### config.mk
export PLATFORM = asap7
export DESIGN_NAME = mask_tx
export DESIGN_NICKNAME = d
export VERILOG_FILES = /design/src/rtl/mask_tx.sv
export SDC_FILE = /design/constraint.sdc
export NUM_CORES = 1
export LEC_CHECK = 0
export ABC_CLOCK_PERIOD_IN_PS = 270
export CAP_MARGIN = 25
export CORE_MARGIN = 1
export CORE_UTILIZATION = 35
export CORNER = BC
export CTS_CLUSTER_SIZE = 14
export DETAILED_ROUTE_END_ITERATION = 7
export DONT_BUFFER_PORTS = 1
export HOLD_SLACK_MARGIN = 3.0
export SYNTH_ARGS = -nofsm -noshare
export SYNTH_HDL_FRONTEND = slang
export SYNTH_SLANG_ARGS = --single-unit
### constraint.sdc
# times in ps, capacitances in fF
create_clock -name sys_clk -period 270 [get_ports sys_clk]
set_clock_uncertainty 5 [all_clocks]
set_input_delay 27 -clock sys_clk [delete_from_list [all_inputs] [get_ports sys_clk]]
set_output_delay 27 -clock sys_clk [all_outputs]
set_load 1 [all_outputs]
### src/rtl/mask_tx.sv
`default_nettype none
// ============================================================================
// Module   : mask_tx
// Brief    : M-ary ASK transmitter. Frames are split MSB-first into symbols,
//            and each symbol scales the carrier sample for SYM_CYCLES clocks.
// Revision : 1.0 - initial release
// ============================================================================
module mask_tx #(
    parameter int DATA_W       = 16,
    parameter int BITS_PER_SYM = 1,
    parameter int SYM_CYCLES   = 50,
    parameter int SINE_W       = 16,
    parameter int IDLE_MODE    = 0
) (
    input  logic                                  sys_clk,
    input  logic                                  sys_rst,
    input  logic signed [SINE_W-1:0]              sine_val,
    input  logic        [DATA_W-1:0]              data_in,
    input  logic                                  data_valid,
    output logic                                  data_ready,
    output logic signed [SINE_W+BITS_PER_SYM-1:0] mod_out,
    output logic        [BITS_PER_SYM-1:0]        level_out,
    output logic                                  sym_start,
    output logic                                  busy
);

    localparam int c_NSYM  = DATA_W / BITS_PER_SYM;
    localparam int c_CYC_W = (SYM_CYCLES > 1) ? $clog2(SYM_CYCLES) : 1;
    localparam int c_SYM_W = (c_NSYM > 1) ? $clog2(c_NSYM) : 1;
    localparam int c_OUT_W = SINE_W + BITS_PER_SYM;

    localparam logic [c_CYC_W-1:0]      c_CYC_LAST   = c_CYC_W'(SYM_CYCLES - 1);
    localparam logic [c_SYM_W-1:0]      c_SYM_LAST   = c_SYM_W'(c_NSYM - 1);
    localparam logic [BITS_PER_SYM-1:0] c_IDLE_LEVEL = (IDLE_MODE == 0) ? {BITS_PER_SYM{1'b1}}
                                                                          : {BITS_PER_SYM{1'b0}};

    typedef enum logic [0:0] {
        S_IDLE = 1'b0,
        S_SEND = 1'b1
    } state_t;

    state_t                    r_state;
    state_t                    w_state_nxt;
    logic [DATA_W-1:0]         r_shift;
    logic [c_CYC_W-1:0]        r_cyc;
    logic [c_SYM_W-1:0]        r_sym;

    logic                      w_last;
    logic                      w_ready;
    logic                      w_load;
    logic [BITS_PER_SYM-1:0]   w_level;
    logic signed [c_OUT_W-1:0] w_sine_ext;
    logic signed [c_OUT_W-1:0] w_lvl_ext;
    logic signed [c_OUT_W-1:0] w_prod;

    // ------------------------------------------------------------------
    // Control: state register and next-state decode
    // ------------------------------------------------------------------
    always_ff @(posedge sys_clk) begin
        if (sys_rst) begin
            r_state <= S_IDLE;
        end else begin
            r_state <= w_state_nxt;
        end
    end

    always_comb begin
        w_last      = (r_state == S_SEND) && (r_cyc == c_CYC_LAST) && (r_sym == c_SYM_LAST);
        w_ready     = (r_state == S_IDLE) || w_last;
        w_load      = w_ready && data_valid;
        w_state_nxt = r_state;
        case (r_state)
            S_IDLE: begin
                if (data_valid) begin
                    w_state_nxt = S_SEND;
                end
            end
            S_SEND: begin
                if (w_last && !data_valid) begin
                    w_state_nxt = S_IDLE;
                end
            end
            default: w_state_nxt = S_IDLE;
        endcase
    end

    // ------------------------------------------------------------------
    // Symbol sequencing
    // ------------------------------------------------------------------
    always_ff @(posedge sys_clk) begin
        if (sys_rst) begin
            r_shift <= '0;
            r_cyc   <= '0;
            r_sym   <= '0;
        end else if (w_load) begin
            r_shift <= data_in;
            r_cyc   <= '0;
            r_sym   <= '0;
        end else if (r_state == S_SEND) begin
            if (r_cyc == c_CYC_LAST) begin
                r_cyc   <= '0;
                r_shift <= r_shift << BITS_PER_SYM;
                // Wrap at end of frame so a non-power-of-two symbol count never overruns
                r_sym   <= w_last ? '0 : r_sym + 1'b1;
            end else begin
                r_cyc   <= r_cyc + 1'b1;
            end
        end
    end

    // ------------------------------------------------------------------
    // Amplitude scaling: the product always fits in SINE_W+BITS_PER_SYM,
    // so computing directly at output width is exact.
    // ------------------------------------------------------------------
    always_comb begin
        w_level    = (r_state == S_SEND) ? r_shift[DATA_W-1 -: BITS_PER_SYM] : c_IDLE_LEVEL;
        w_sine_ext = {{BITS_PER_SYM{sine_val[SINE_W-1]}}, sine_val};
        w_lvl_ext  = $signed({{SINE_W{1'b0}}, w_level});
        w_prod     = w_sine_ext * w_lvl_ext;
    end

    always_ff @(posedge sys_clk) begin
        if (sys_rst) begin
            mod_out   <= '0;
            level_out <= '0;
            sym_start <= 1'b0;
        end else begin
            mod_out   <= w_prod;
            level_out <= w_level;
            sym_start <= (r_state == S_SEND) && (r_cyc == '0);
        end
    end

    assign data_ready = w_ready;
    assign busy       = (r_state == S_SEND);

endmodule
`default_nettype wire
==> impl_results.md, run 1 <==
* Outcome: complete, no violations
* Pre-CTS WS at 52.05 ps
* GR Layer Usage M4 at 2.611%
* Area after DPL at 29.12 sq um
* CTS sink cnt at 45
* Die area at 121.1 sq um
* Grt M2 use at 11.80%
* Unrepaired setup endpoints after global routing: false
* Critical path capture point type: output port
* Placeable Area at 79.87 sq um
* Maxcap violations at 0
* Share of post-route cells with drive strength above 1 at 49.45%
* Final TNS setup at 0 ps
* Synth warn at 1
* GRT overflow at 0
* Setup Crit Path Kind: reg -> out
* Clock Path Buffers at 2
* Final Critical Period at 229.5 ps
* Total Routing Usage GR at 5.494%
* Vias in the first global route at 1921
* DRC violations left at 0
* Synth Cell Area at 28.37 sq um
* Syn_nets at 251
* Worst rel slew slack at 74.76%
* Layout area overhead at 20.71%
* Antenna Nets Post-Route at 0
* Die width at 11.00 um
* Cts-stage hold buffer count at 54
* Antenna cells at 0
* Fillers at 384
* First-pass GRT wire length at 853 um
* I/O Buffers at 0
* I/O pin cnt at 56
* Slew Limit Fails at 0
* Maximum vdd drop at 3.162 mV
* GR peak layer: M2
* Rows at 33
* Starting Density at 35.52%
* First drt pass iteration count at 4
* Synthesized instance count at 216
* Worst Path Required at 238 ps
* Detailed Route Iter0 Violations at 69
* Max Freq at 4357 MHz
* Worst hold path type: in -> reg
* Die Y at 11.00 um
* H-Tree Depth at 2
* Finished Layout Cells at 337
* Crit-path max FO at 10
* Pleak at 19.78 nW
* Vias/cell at 5.816
* Crit path DAT at 198 ps
* Final setup fails at 0
* TritonCTS clock tree: built
* Largest net degree at the start of global routing at 18
* DP Wirelength at 353.8 um
* # Post-CTS Setup Buffers at 0
* Synth cell types at 21
* Drt wl/cell at 1.582 um
* Post-Place Cells at 271
* WL final at 533 um
* Cell area after layout at 34.25 sq um
* Fin worst setup slack at 40.50 ps
* Syn Area/Cell at 0.1314 sq um
* GR Util M3 at 10.34%
* Fin util at 42.88%
* Synth Register Bits at 45
* # resized after CTS at 0
* WHS at 5.589 ps
* Clock transition at path regs at 31 ps
* Root Buffer Master: BUFx2
* CTS Buf Count at 5
* Placer Congestion at 0.5018
* Worst-margin pin slew at 80.78 ps
* Final period util at 85.00%
* Type of origin of the critical path: register
* Clock latency at the later pin of the worst-skew pair at 40 ps
* Fin nets at 305
* Vias at 1960
* Hold Violations, Final at 0
* Sequential-to-total area share from yosys stat at 46.25%
* PwrDens at 14860 nW/um^2
* Pwr Total at 0.5090 mW
-- report_power, final --
group	switching [mW]	internal [mW]
Clock	0.0799	0.0801
Sequential	0.00857	0.265
Combinational	0.0300	0.0449
Total	0.118	0.390
-- flip-flops by register name, indices dropped and copies added, names as in the netlist --
name / count
level_out: 1
mod_out: 16
busy: 1
r_shift: 16
r_cyc: 6
sym_start: 1
r_sym: 4
-- synthesized netlist by cell type (all sizes together) --
master	n	share of area, %
OR4	5	1.8
AO21	2	0.67
NAND3	1	0.57
OA211	21	8.6
AND4	3	1.1
BUF	13	4.8
OA21	21	7.6
OR2	2	0.62
OAI21	4	1.6
AND3	8	2.5
XOR2	3	1.7
OR5	5	2.1
OR3	3	0.92
DFFHQN	45	46
NAND2	22	6.8
AOI21	3	1.2
INV	37	5.7
AND2	18	5.5
-- path summary, 6_finish.rpt --
| path | start | to | slack (ps) | cells past startpoint |
|---|---|---|---|---|
| setup / recovery | busy$_SDFF_PP0_ | data_ready | 40 | 3 |
| setup reg to reg | busy$_SDFF_PP0_ | r_shift[0]$_SDFFE_PP0P_ | 55 | 6 |
| hold reg to reg | r_sym[1]$_SDFFE_PP0P_ | r_sym[1]$_SDFFE_PP0P_ | 44 | 2 |
| hold / removal | data_in[9] | r_shift[9]$_SDFFE_PP0P_ | 6 | 2 |
-- critical path, cell delays in order, from the launching register on --
cell	delay, ps
DFFHQNx1	58
OR4x1	49
OR2x2	33
OAI21x1	17
-- layout make-up --
class	count	area (sq um)	share of cell area [%]
flip-flops and latches	45	13.12	38.31
multi-input cells	121	12.28	35.85
repair buffers	60	4.403	12.86
well taps	66	1.925	5.619
inverters	37	1.618	4.725
clock buffers	8	0.9040	2.639
-- per-layer routing --
| layer | wire [um] | share of wire, % | vias to the layer above |
|---|---|---|---|
| M1 | - | - | 820 |
| M2 | 215 | 40 | 1009 |
| M3 | 239 | 45 | 97 |
| M4 | 44 | 8.3 | 34 |
| M5 | 33 | 6.2 | 0 |
| M6 | 0 | 0 | 0 |
| M7 | 0 | 0 | - |
-- placed cells by master (no fill, tap or decap), types with 4 or more instances in the layout --
cell,count
AND3x1,8
AND2x2,18
OAI21x1,4
OA211x2,21
OR4x1,5
OR5x1,5
BUFx2,64
OA21x2,21
DFFHQNx1,45
INVx1,37
NAND2x1,22
-- cell families (layout without fill, tap and decap cells) --
logic type	count (synthesis)	after routing	share of synthesized area, %
AOI/OAI and AO/OA	51	51	19.73
xor gates and xnor gates	3	3	1.696
buffers and inverters	50	105	10.48
DFF	45	45	46.25
and+or+nand+nor	67	67	21.84
(Power assumes the default switching activity.)
==> run 2, diff against run 1 <==
ABC_AREA = 1   (was not set)
ABC_CLOCK_PERIOD_IN_PS = 241   (was 270)
CTS_BUF_LIST = BUFx4_ASAP7_75t_R BUFx8_ASAP7_75t_R   (was not set)
clock period = 241 ps   (was 270 ps; I/O delays follow)
==> run 2 against run 1 <==
- combinational power increased by 63%
- area after synthesis is 8.5% higher
- critical path depth is 7 higher
- power is 15% higher
- largest power group unchanged
- core utilization increased by 4.0 points
- cell area is 17% higher
- cell count is 20% higher
==> impl_results.md, run 2 <==
* Most common cell after layout, fill and taps aside: BUFx2 (unchanged)
* Top Registers: mod_out: 16 flops, r_shift: 16 flops, r_cyc: 6 flops (unchanged)
* Final setup fails at 0 (unchanged)
* First-pass GRT wire length at 918 um (was 853 um)
* Top post-synthesis cells by area: DFFHQNx1 43%, AOI21x1 12%, NAND2x1 6.5% (was DFFHQNx1 46%, OA211x2 8.6%, OA21x2 7.6%)
* Synth Cell Area at 30.78 sq um (was 28.37 sq um)
* Placeable Area at 85.76 sq um (was 79.87 sq um)
* DP Wirelength at 375.6 um (was 353.8 um)
* M3 wire length at 243 um (was 239 um)
* Grt M2 use at 11.58% (was 11.80%)
* Maximum vdd drop at 4.353 mV (was 3.162 mV)
* Syn_nets at 267 (was 251)
* Max Freq at 4536 MHz
* WL M2 at 210 um (was 215 um)
* Crit path DAT at 251 ps (was 198 ps)
* Synth Register Bits at 45 (unchanged)
* Vias in the first global route at 2163 (was 1921)
* Worst Path Required at 272 ps (was 238 ps)
* Synth cell types at 27 (was 21)
* Synth warn at 1 (unchanged)
* H-Tree Depth at 2 (unchanged)
* Detailed Route Iter0 Violations at 27 (was 69)
* GR Util M3 at 10.95% (was 10.34%)
* Sequential-to-total area share from yosys stat at 42.63% (was 46.25%)
* Syn Area/Cell at 0.1327 sq um (was 0.1314 sq um)
* First drt pass iteration count at 2 (was 4)
* Primary FF master, synth: DFFHQNx1 (unchanged)
* Die Y at 11.38 um (was 11.00 um)
* DRC violations left at 0 (unchanged)
* Worst hold path type: in -> reg (unchanged)
* Fin util at 46.87% (was 42.88%)
* Worst-margin pin slew at 91.94 ps (was 80.78 ps)
* Largest net degree at the start of global routing at 19 (was 18)
* Pleak at 22.63 nW (was 19.78 nW)
* Yosys top cell area share at 42.63% (was 46.25%)
* Final period util at 91.48%
* Total Routing Usage GR at 5.583% (was 5.494%)
* Slew Limit Fails at 0 (unchanged)
* Layout area overhead at 30.60% (was 20.71%)
* Antenna Nets Post-Route at 0 (unchanged)
* Most common library cells after synthesis: 45 x DFFHQNx1, 44 x INVx1, 32 x AOI21x1 (was 45 x DFFHQNx1, 37 x INVx1, 22 x NAND2x1)
* I/O pin cnt at 56 (unchanged)
* Most frequent cells in the layout: 101 x BUFx2, 45 x DFFHQNx1, 44 x INVx1, 32 x AOI21x1, 23 x NAND2x1 (was 64 x BUFx2, 45 x DFFHQNx1, 37 x INVx1, 22 x NAND2x1)
* CTS sink cnt at 45 (unchanged)
* Synthesized instance count at 232 (was 216)
* Final Critical Period at 220.5 ps
* Clock transition at path regs at 21 ps (was 31 ps)
* Outcome: complete, no violations (unchanged)
* M4 WL at 59 um (was 44 um)
* Vias at 2097 (was 1960)
* Post-Place Cells at 294 (was 271)
* Clock Path Buffers at 2 (unchanged)
* GR peak layer: M2 (unchanged)
* Hold Violations, Final at 0 (unchanged)
* Area leader, netlist: DFFHQNx1 (unchanged)
* I/O Buffers at 0 (unchanged)
* # Post-CTS Setup Buffers at 0 (unchanged)
* Crit-path max FO at 16 (was 10)
* Most frequent cell after synthesis: DFFHQNx1 (unchanged)
* Setup slack, reg-to-reg at 21 ps (was 55 ps)
* Fin nets at 369 (was 305)
* GRT overflow at 0 (unchanged)
* Antenna cells at 0 (unchanged)
* Final TNS setup at 0 ps (unchanged)
* Share of post-route cells with drive strength above 1 at 48.36% (was 49.45%)
* Placer Congestion at 0.4951 (was 0.5018)
* WHS at 6.251 ps (was 5.589 ps)
* Die width at 11.38 um (was 11.00 um)
* Synth async-reset ratio at 0% (unchanged)
* Pwr Total at 0.5871 mW (was 0.5090 mW)
* Drt wl/cell at 1.352 um (was 1.582 um)
* Maxcap violations at 0 (unchanged)
* Root Buffer Master: BUFx4 (was BUFx2)
* CTS Buf Count at 5 (unchanged)
* GR Layer Usage M4 at 2.715% (was 2.611%)
* Rows at 34 (was 33)
* Unrepaired setup endpoints after global routing: false (unchanged)
* PwrDens at 14610 nW/um^2 (was 14860 nW/um^2)
* Clock latency at the later pin of the worst-skew pair at 43 ps (was 40 ps)
* Vias/cell at 5.203 (was 5.816)
* Starting Density at 35.89% (was 35.52%)
* Critical path capture point type: register (was output port)
* Setup Crit Path Kind: reg -> reg (was reg -> out)
* TritonCTS clock tree: built (unchanged)
* WL final at 545 um (was 533 um)
* Type of origin of the critical path: register (unchanged)
* Die area at 129.4 sq um (was 121.1 sq um)
* Worst rel slew slack at 71.27% (was 74.76%)
* Finished Layout Cells at 403 (was 337)
==> run 2: changes by cell type after synthesis, moves of 4 or more <==
cell	delta
AOI21x1	+29
OA211x2	-21
OA21x2	-19
OAI21x1	+11
NOR2x2	+8
INVx1	+7
AND3x1	-6
NAND2x2	+6
BUFx6f	-5
NOR2x1	+5
OR5x1	-5
INVx2	+4
OR4x1	-4
==> run 2: final cells by class <==
class | count | area [sq um]
multi-input cells | 128 | 14.33
well taps | 68 | 1.983
repair buffers | 103 | 7.538
flip-flops and latches | 45 | 13.12
inverters | 51 | 2.449
clock inverters | 3 | 0.2624
clock buffers | 5 | 0.5103
fillers | 415 | 45.56
==> run 2: layer usage <==
metal / vias to the layer above / share of wire, %
M1: 902 / -
M2: 1066 / 39
M3: 97 / 45
M4: 32 / 11
M5: 0 / 5.7
M6: 0 / 0
M7: - / 0
==> run 2: worst paths after layout <==
check,startpoint,endpoint,cells past startpoint
min reg2reg,r_cyc[0]$_SDFFE_PP0P_,sym_start$_SDFF_PP0_,1
max,r_cyc[0]$_SDFFE_PP0P_,r_shift[7]$_SDFFE_PP0P_,10
max reg2reg,r_cyc[0]$_SDFFE_PP0P_,r_shift[7]$_SDFFE_PP0P_,10
min,sys_rst,r_shift[0]$_SDFFE_PP0P_,4
==> run 2: cells by family (layout without fill, tap and decap cells) <==
group                  count (synthesis)  count (layout)  share of synthesized area, %
AND/OR/NAND/NOR                       66              66                         22.22
buffers and inverters                 59             162                         10.80
AO/OA/AOI/OAI                         54              54                         20.18
flip-flops                            45              45                         42.63
XOR/XNOR                               8               8                         4.169
==> run 2: per-stage QoR <==
step	setup WS, ps	instance area [sq um]
after detailed placement	43.51	32.06
final	20.53	40.20
after global placement	45.36	32.06
after global routing	8.763	40.20
after CTS	22.69	40.20
after floorplan	47.43	30.78
==> run 2: where the power goes <==
group	leakage [nW]	switching [mW]	internal, mW
Clock	0.576	0.102	0.0585
Sequential	7.29	0.00669	0.298
Combinational	14.8	0.0641	0.0581
==> run 2: critical path, cell delays in order, from the launching register on <==
cell and delay, ps:
DFFHQNx1 53, INVx2 10, NAND2x2 13, NOR3x2 13, NAND2x2 16, NAND2x2 23, INVx5 26, AOI21x1 10
BUFx2 16, AOI21x1 8, BUFx2 14
==> run 2: what timing repair did <==
| item | 4_1_cts | 5_1_grt |
|---|---|---|
| endpoints found under the hold margin | 37 | 0 |
| resized for setup | 0 | 0 |
| hold buffers | 101 | 0 |
==> run 3, diff against run 2 <==
PLACE_DENSITY = 0.52   (was not set)
==> run 3 against run 2 <==
- count of clock-buffer cells in the layout stayed put
- critical path type unchanged
- worst hold slack gained 0.79 ps
- global-route usage shrank 0.18 points
- sequential cell count unchanged
- core utilization rose by 0.068 points
- clock power increased by 6%
- fmax up 0.48%
- via count fell by 1.4%
- largest cell class unchanged
==> impl_results.md, run 3 (synthesized netlist as in run 2, its figures left out) <==
* Setup Crit Path Kind: reg -> reg (unchanged)
* Top Registers: mod_out: 16 flops, r_shift: 16 flops, r_cyc: 6 flops (unchanged)
* Outcome: complete, no violations (unchanged)
* Max Freq at 4557 MHz (was 4536 MHz)
* Starting Density at 35.89% (unchanged)
* WL M2 at 215 um (was 210 um)
* Final setup fails at 0 (unchanged)
* Maxcap violations at 0 (unchanged)
* Most frequent cells in the layout: 101 x BUFx2, 45 x DFFHQNx1, 44 x INVx1, 32 x AOI21x1, 23 x NAND2x1 (unchanged)
* First-pass GRT wire length at 884 um (was 918 um)
* Slew Limit Fails at 0 (unchanged)
* Largest net degree at the start of global routing at 19 (unchanged)
* Type of origin of the critical path: register (unchanged)
* Worst hold path type: in -> reg (unchanged)
* Worst-margin pin slew at 89.52 ps (was 91.94 ps)
* TritonCTS clock tree: built (unchanged)
* Critical path capture point type: register (unchanged)
* DP Wirelength at 359.6 um (was 375.6 um)
* Final TNS setup at 0 ps (unchanged)
* Vias in the first global route at 2150 (was 2163)
* Share of post-route cells with drive strength above 1 at 48.36% (unchanged)
* Fillers at 464 (was 415)
* Hold depth at 4 (unchanged)
* CTS Buf Count at 5 (unchanged)
* Antenna Nets Post-Route at 0 (unchanged)
* Die area at 129.4 sq um (unchanged)
* Most common cell after layout, fill and taps aside: BUFx2 (unchanged)
* Worst Path Required at 272 ps (about the same)
* Pleak at 22.69 nW (was 22.63 nW)
* GRT overflow at 0 (unchanged)
* Post-Place Cells at 294 (unchanged)
* Maximum vdd drop at 3.716 mV (was 4.353 mV)
* M4 WL at 50 um (was 59 um)
* Drt wl/cell at 1.305 um (was 1.352 um)
* Crit-path max FO at 16 (unchanged)
* First drt pass iteration count at 2 (unchanged)
* Fin nets at 369 (unchanged)
* Clock Path Buffers at 2 (unchanged)
* CP most frequent cell: NAND2x2 (unchanged)
* Finished Layout Cells at 403 (unchanged)
* Total Routing Usage GR at 5.406% (was 5.583%)
* Layout area overhead at 30.79% (was 30.60%)
* Sequential Area at 13.12 sq um (unchanged)
* Final Critical Period at 219.4 ps (was 220.5 ps)
* Rows at 34 (unchanged)
* Die Y at 11.38 um (unchanged)
* CTS sink cnt at 45 (unchanged)
* Placeable Area at 85.76 sq um (unchanged)
* Clock latency at the later pin of the worst-skew pair at 43 ps (about the same)
* PwrDens at 14810 nW/um^2 (was 14610 nW/um^2)
* Crit path DAT at 251 ps (about the same)
* Antenna cells at 0 (unchanged)
* WL final at 526 um (was 545 um)
* DRC violations left at 0 (unchanged)
* Final period util at 91.05% (was 91.48%)
* Unrepaired setup endpoints after global routing: false (unchanged)
* Max incr delay on CP at 54 ps (was 53 ps)
* Vias/cell at 5.129 (was 5.203)
* Hold Violations, Final at 0 (unchanged)
* Detailed Route Iter0 Violations at 20 (was 27)
* Slowest cell on crit path: DFFHQNx1 (unchanged)
* Vias at 2067 (was 2097)
* WHS at 7.045 ps (was 6.251 ps)
* # Post-CTS Setup Buffers at 0 (unchanged)
* R2R depth at 10 (unchanged)
* I/O Buffers at 0 (unchanged)
* Crit path cell chain: INVx2 > NAND2x2 > NOR3x2 > NAND2x2 > NAND2x2 > INVx5 > AOI21x1 > BUFx2 > AOI21x1 > BUFx2 (unchanged)
* I/O pin cnt at 56 (unchanged)
* H-Tree Depth at 2 (unchanged)
* Placer Congestion at 0.5169 (was 0.4951)
* M3 wire length at 228 um (was 243 um)
* DR top layer: M5 (unchanged)
* Area of the multi-input gates at 14.33 sq um (unchanged)
* Die width at 11.38 um (unchanged)
* Worst rel slew slack at 72.03% (was 71.27%)
* # resized after CTS at 0 (unchanged)
* Clock transition at path regs at 22 ps (was 21 ps)
* Root Buffer Master: BUFx4 (unchanged)
[run 3: per-layer routing]
layer | vias to the layer above | GRT usage (%)
M1 | 902 | -
M2 | 1049 | 11.64
M3 | 82 | 10.19
M4 | 34 | 2.427
M5 | 0 | 2.318
M6 | 0 | 0
M7 | - | 0
[run 3: stage by stage]
step	total power [mW]	setup WS [ps]	utilization (%)	instance area (sq um)
final	0.5962	21.57	46.94	40.26
after global routing	0.6153	9.874	46.94	40.26
after CTS	0.6019	23.35	46.94	40.26
after detailed placement	0.3950	42.03	37.39	32.06
after global placement	0.3950	43.24	37.39	32.06
after floorplan	0.3920	47.43	-	30.78
[run 3: worst max-delay path, delay by kind of cell, from the launching register on]
family / cells / cell delay [ps]
AO/OA/AOI/OAI: 2 / 18
AND/OR/NAND/NOR: 4 / 64
flip-flops: 1 / 54
buffers and inverters: 4 / 66
[run 3: cell type report]
cell class	count	area share (%)
clock inverters	3	0.7968
multi-input cells	128	35.60
inverters	51	6.085
clock buffers	5	1.268
flip-flops and latches	45	32.60
well taps	68	4.926
repair buffers	103	18.73
[run 3: repair_timing]
item,CTS,global route
setup endpoints to repair,0,0
hold buffers,101,0
hold endpoints to repair,37,0
[run 3: worst paths after layout]
| path | start | to | slack (ps) |
|---|---|---|---|
| worst max-delay path | r_cyc[0]$_SDFFE_PP0P_ | r_shift[6]$_SDFFE_PP0P_ | 22 |
| worst min-delay path | sys_rst | r_shift[0]$_SDFFE_PP0P_ | 7 |
| worst max register to register | r_cyc[0]$_SDFFE_PP0P_ | r_shift[6]$_SDFFE_PP0P_ | 22 |
| worst min register to register | r_cyc[0]$_SDFFE_PP0P_ | sym_start$_SDFF_PP0_ | 50 |
[run 3: power breakdown]
group | total (mW) | internal [mW] | leakage, nW | switching [mW]
Combinational | 0.122 | 0.0580 | 14.8 | 0.0637
Sequential | 0.304 | 0.298 | 7.29 | 0.00665
Clock | 0.170 | 0.0610 | 0.641 | 0.109
Total | 0.596 | 0.417 | 22.7 | 0.179
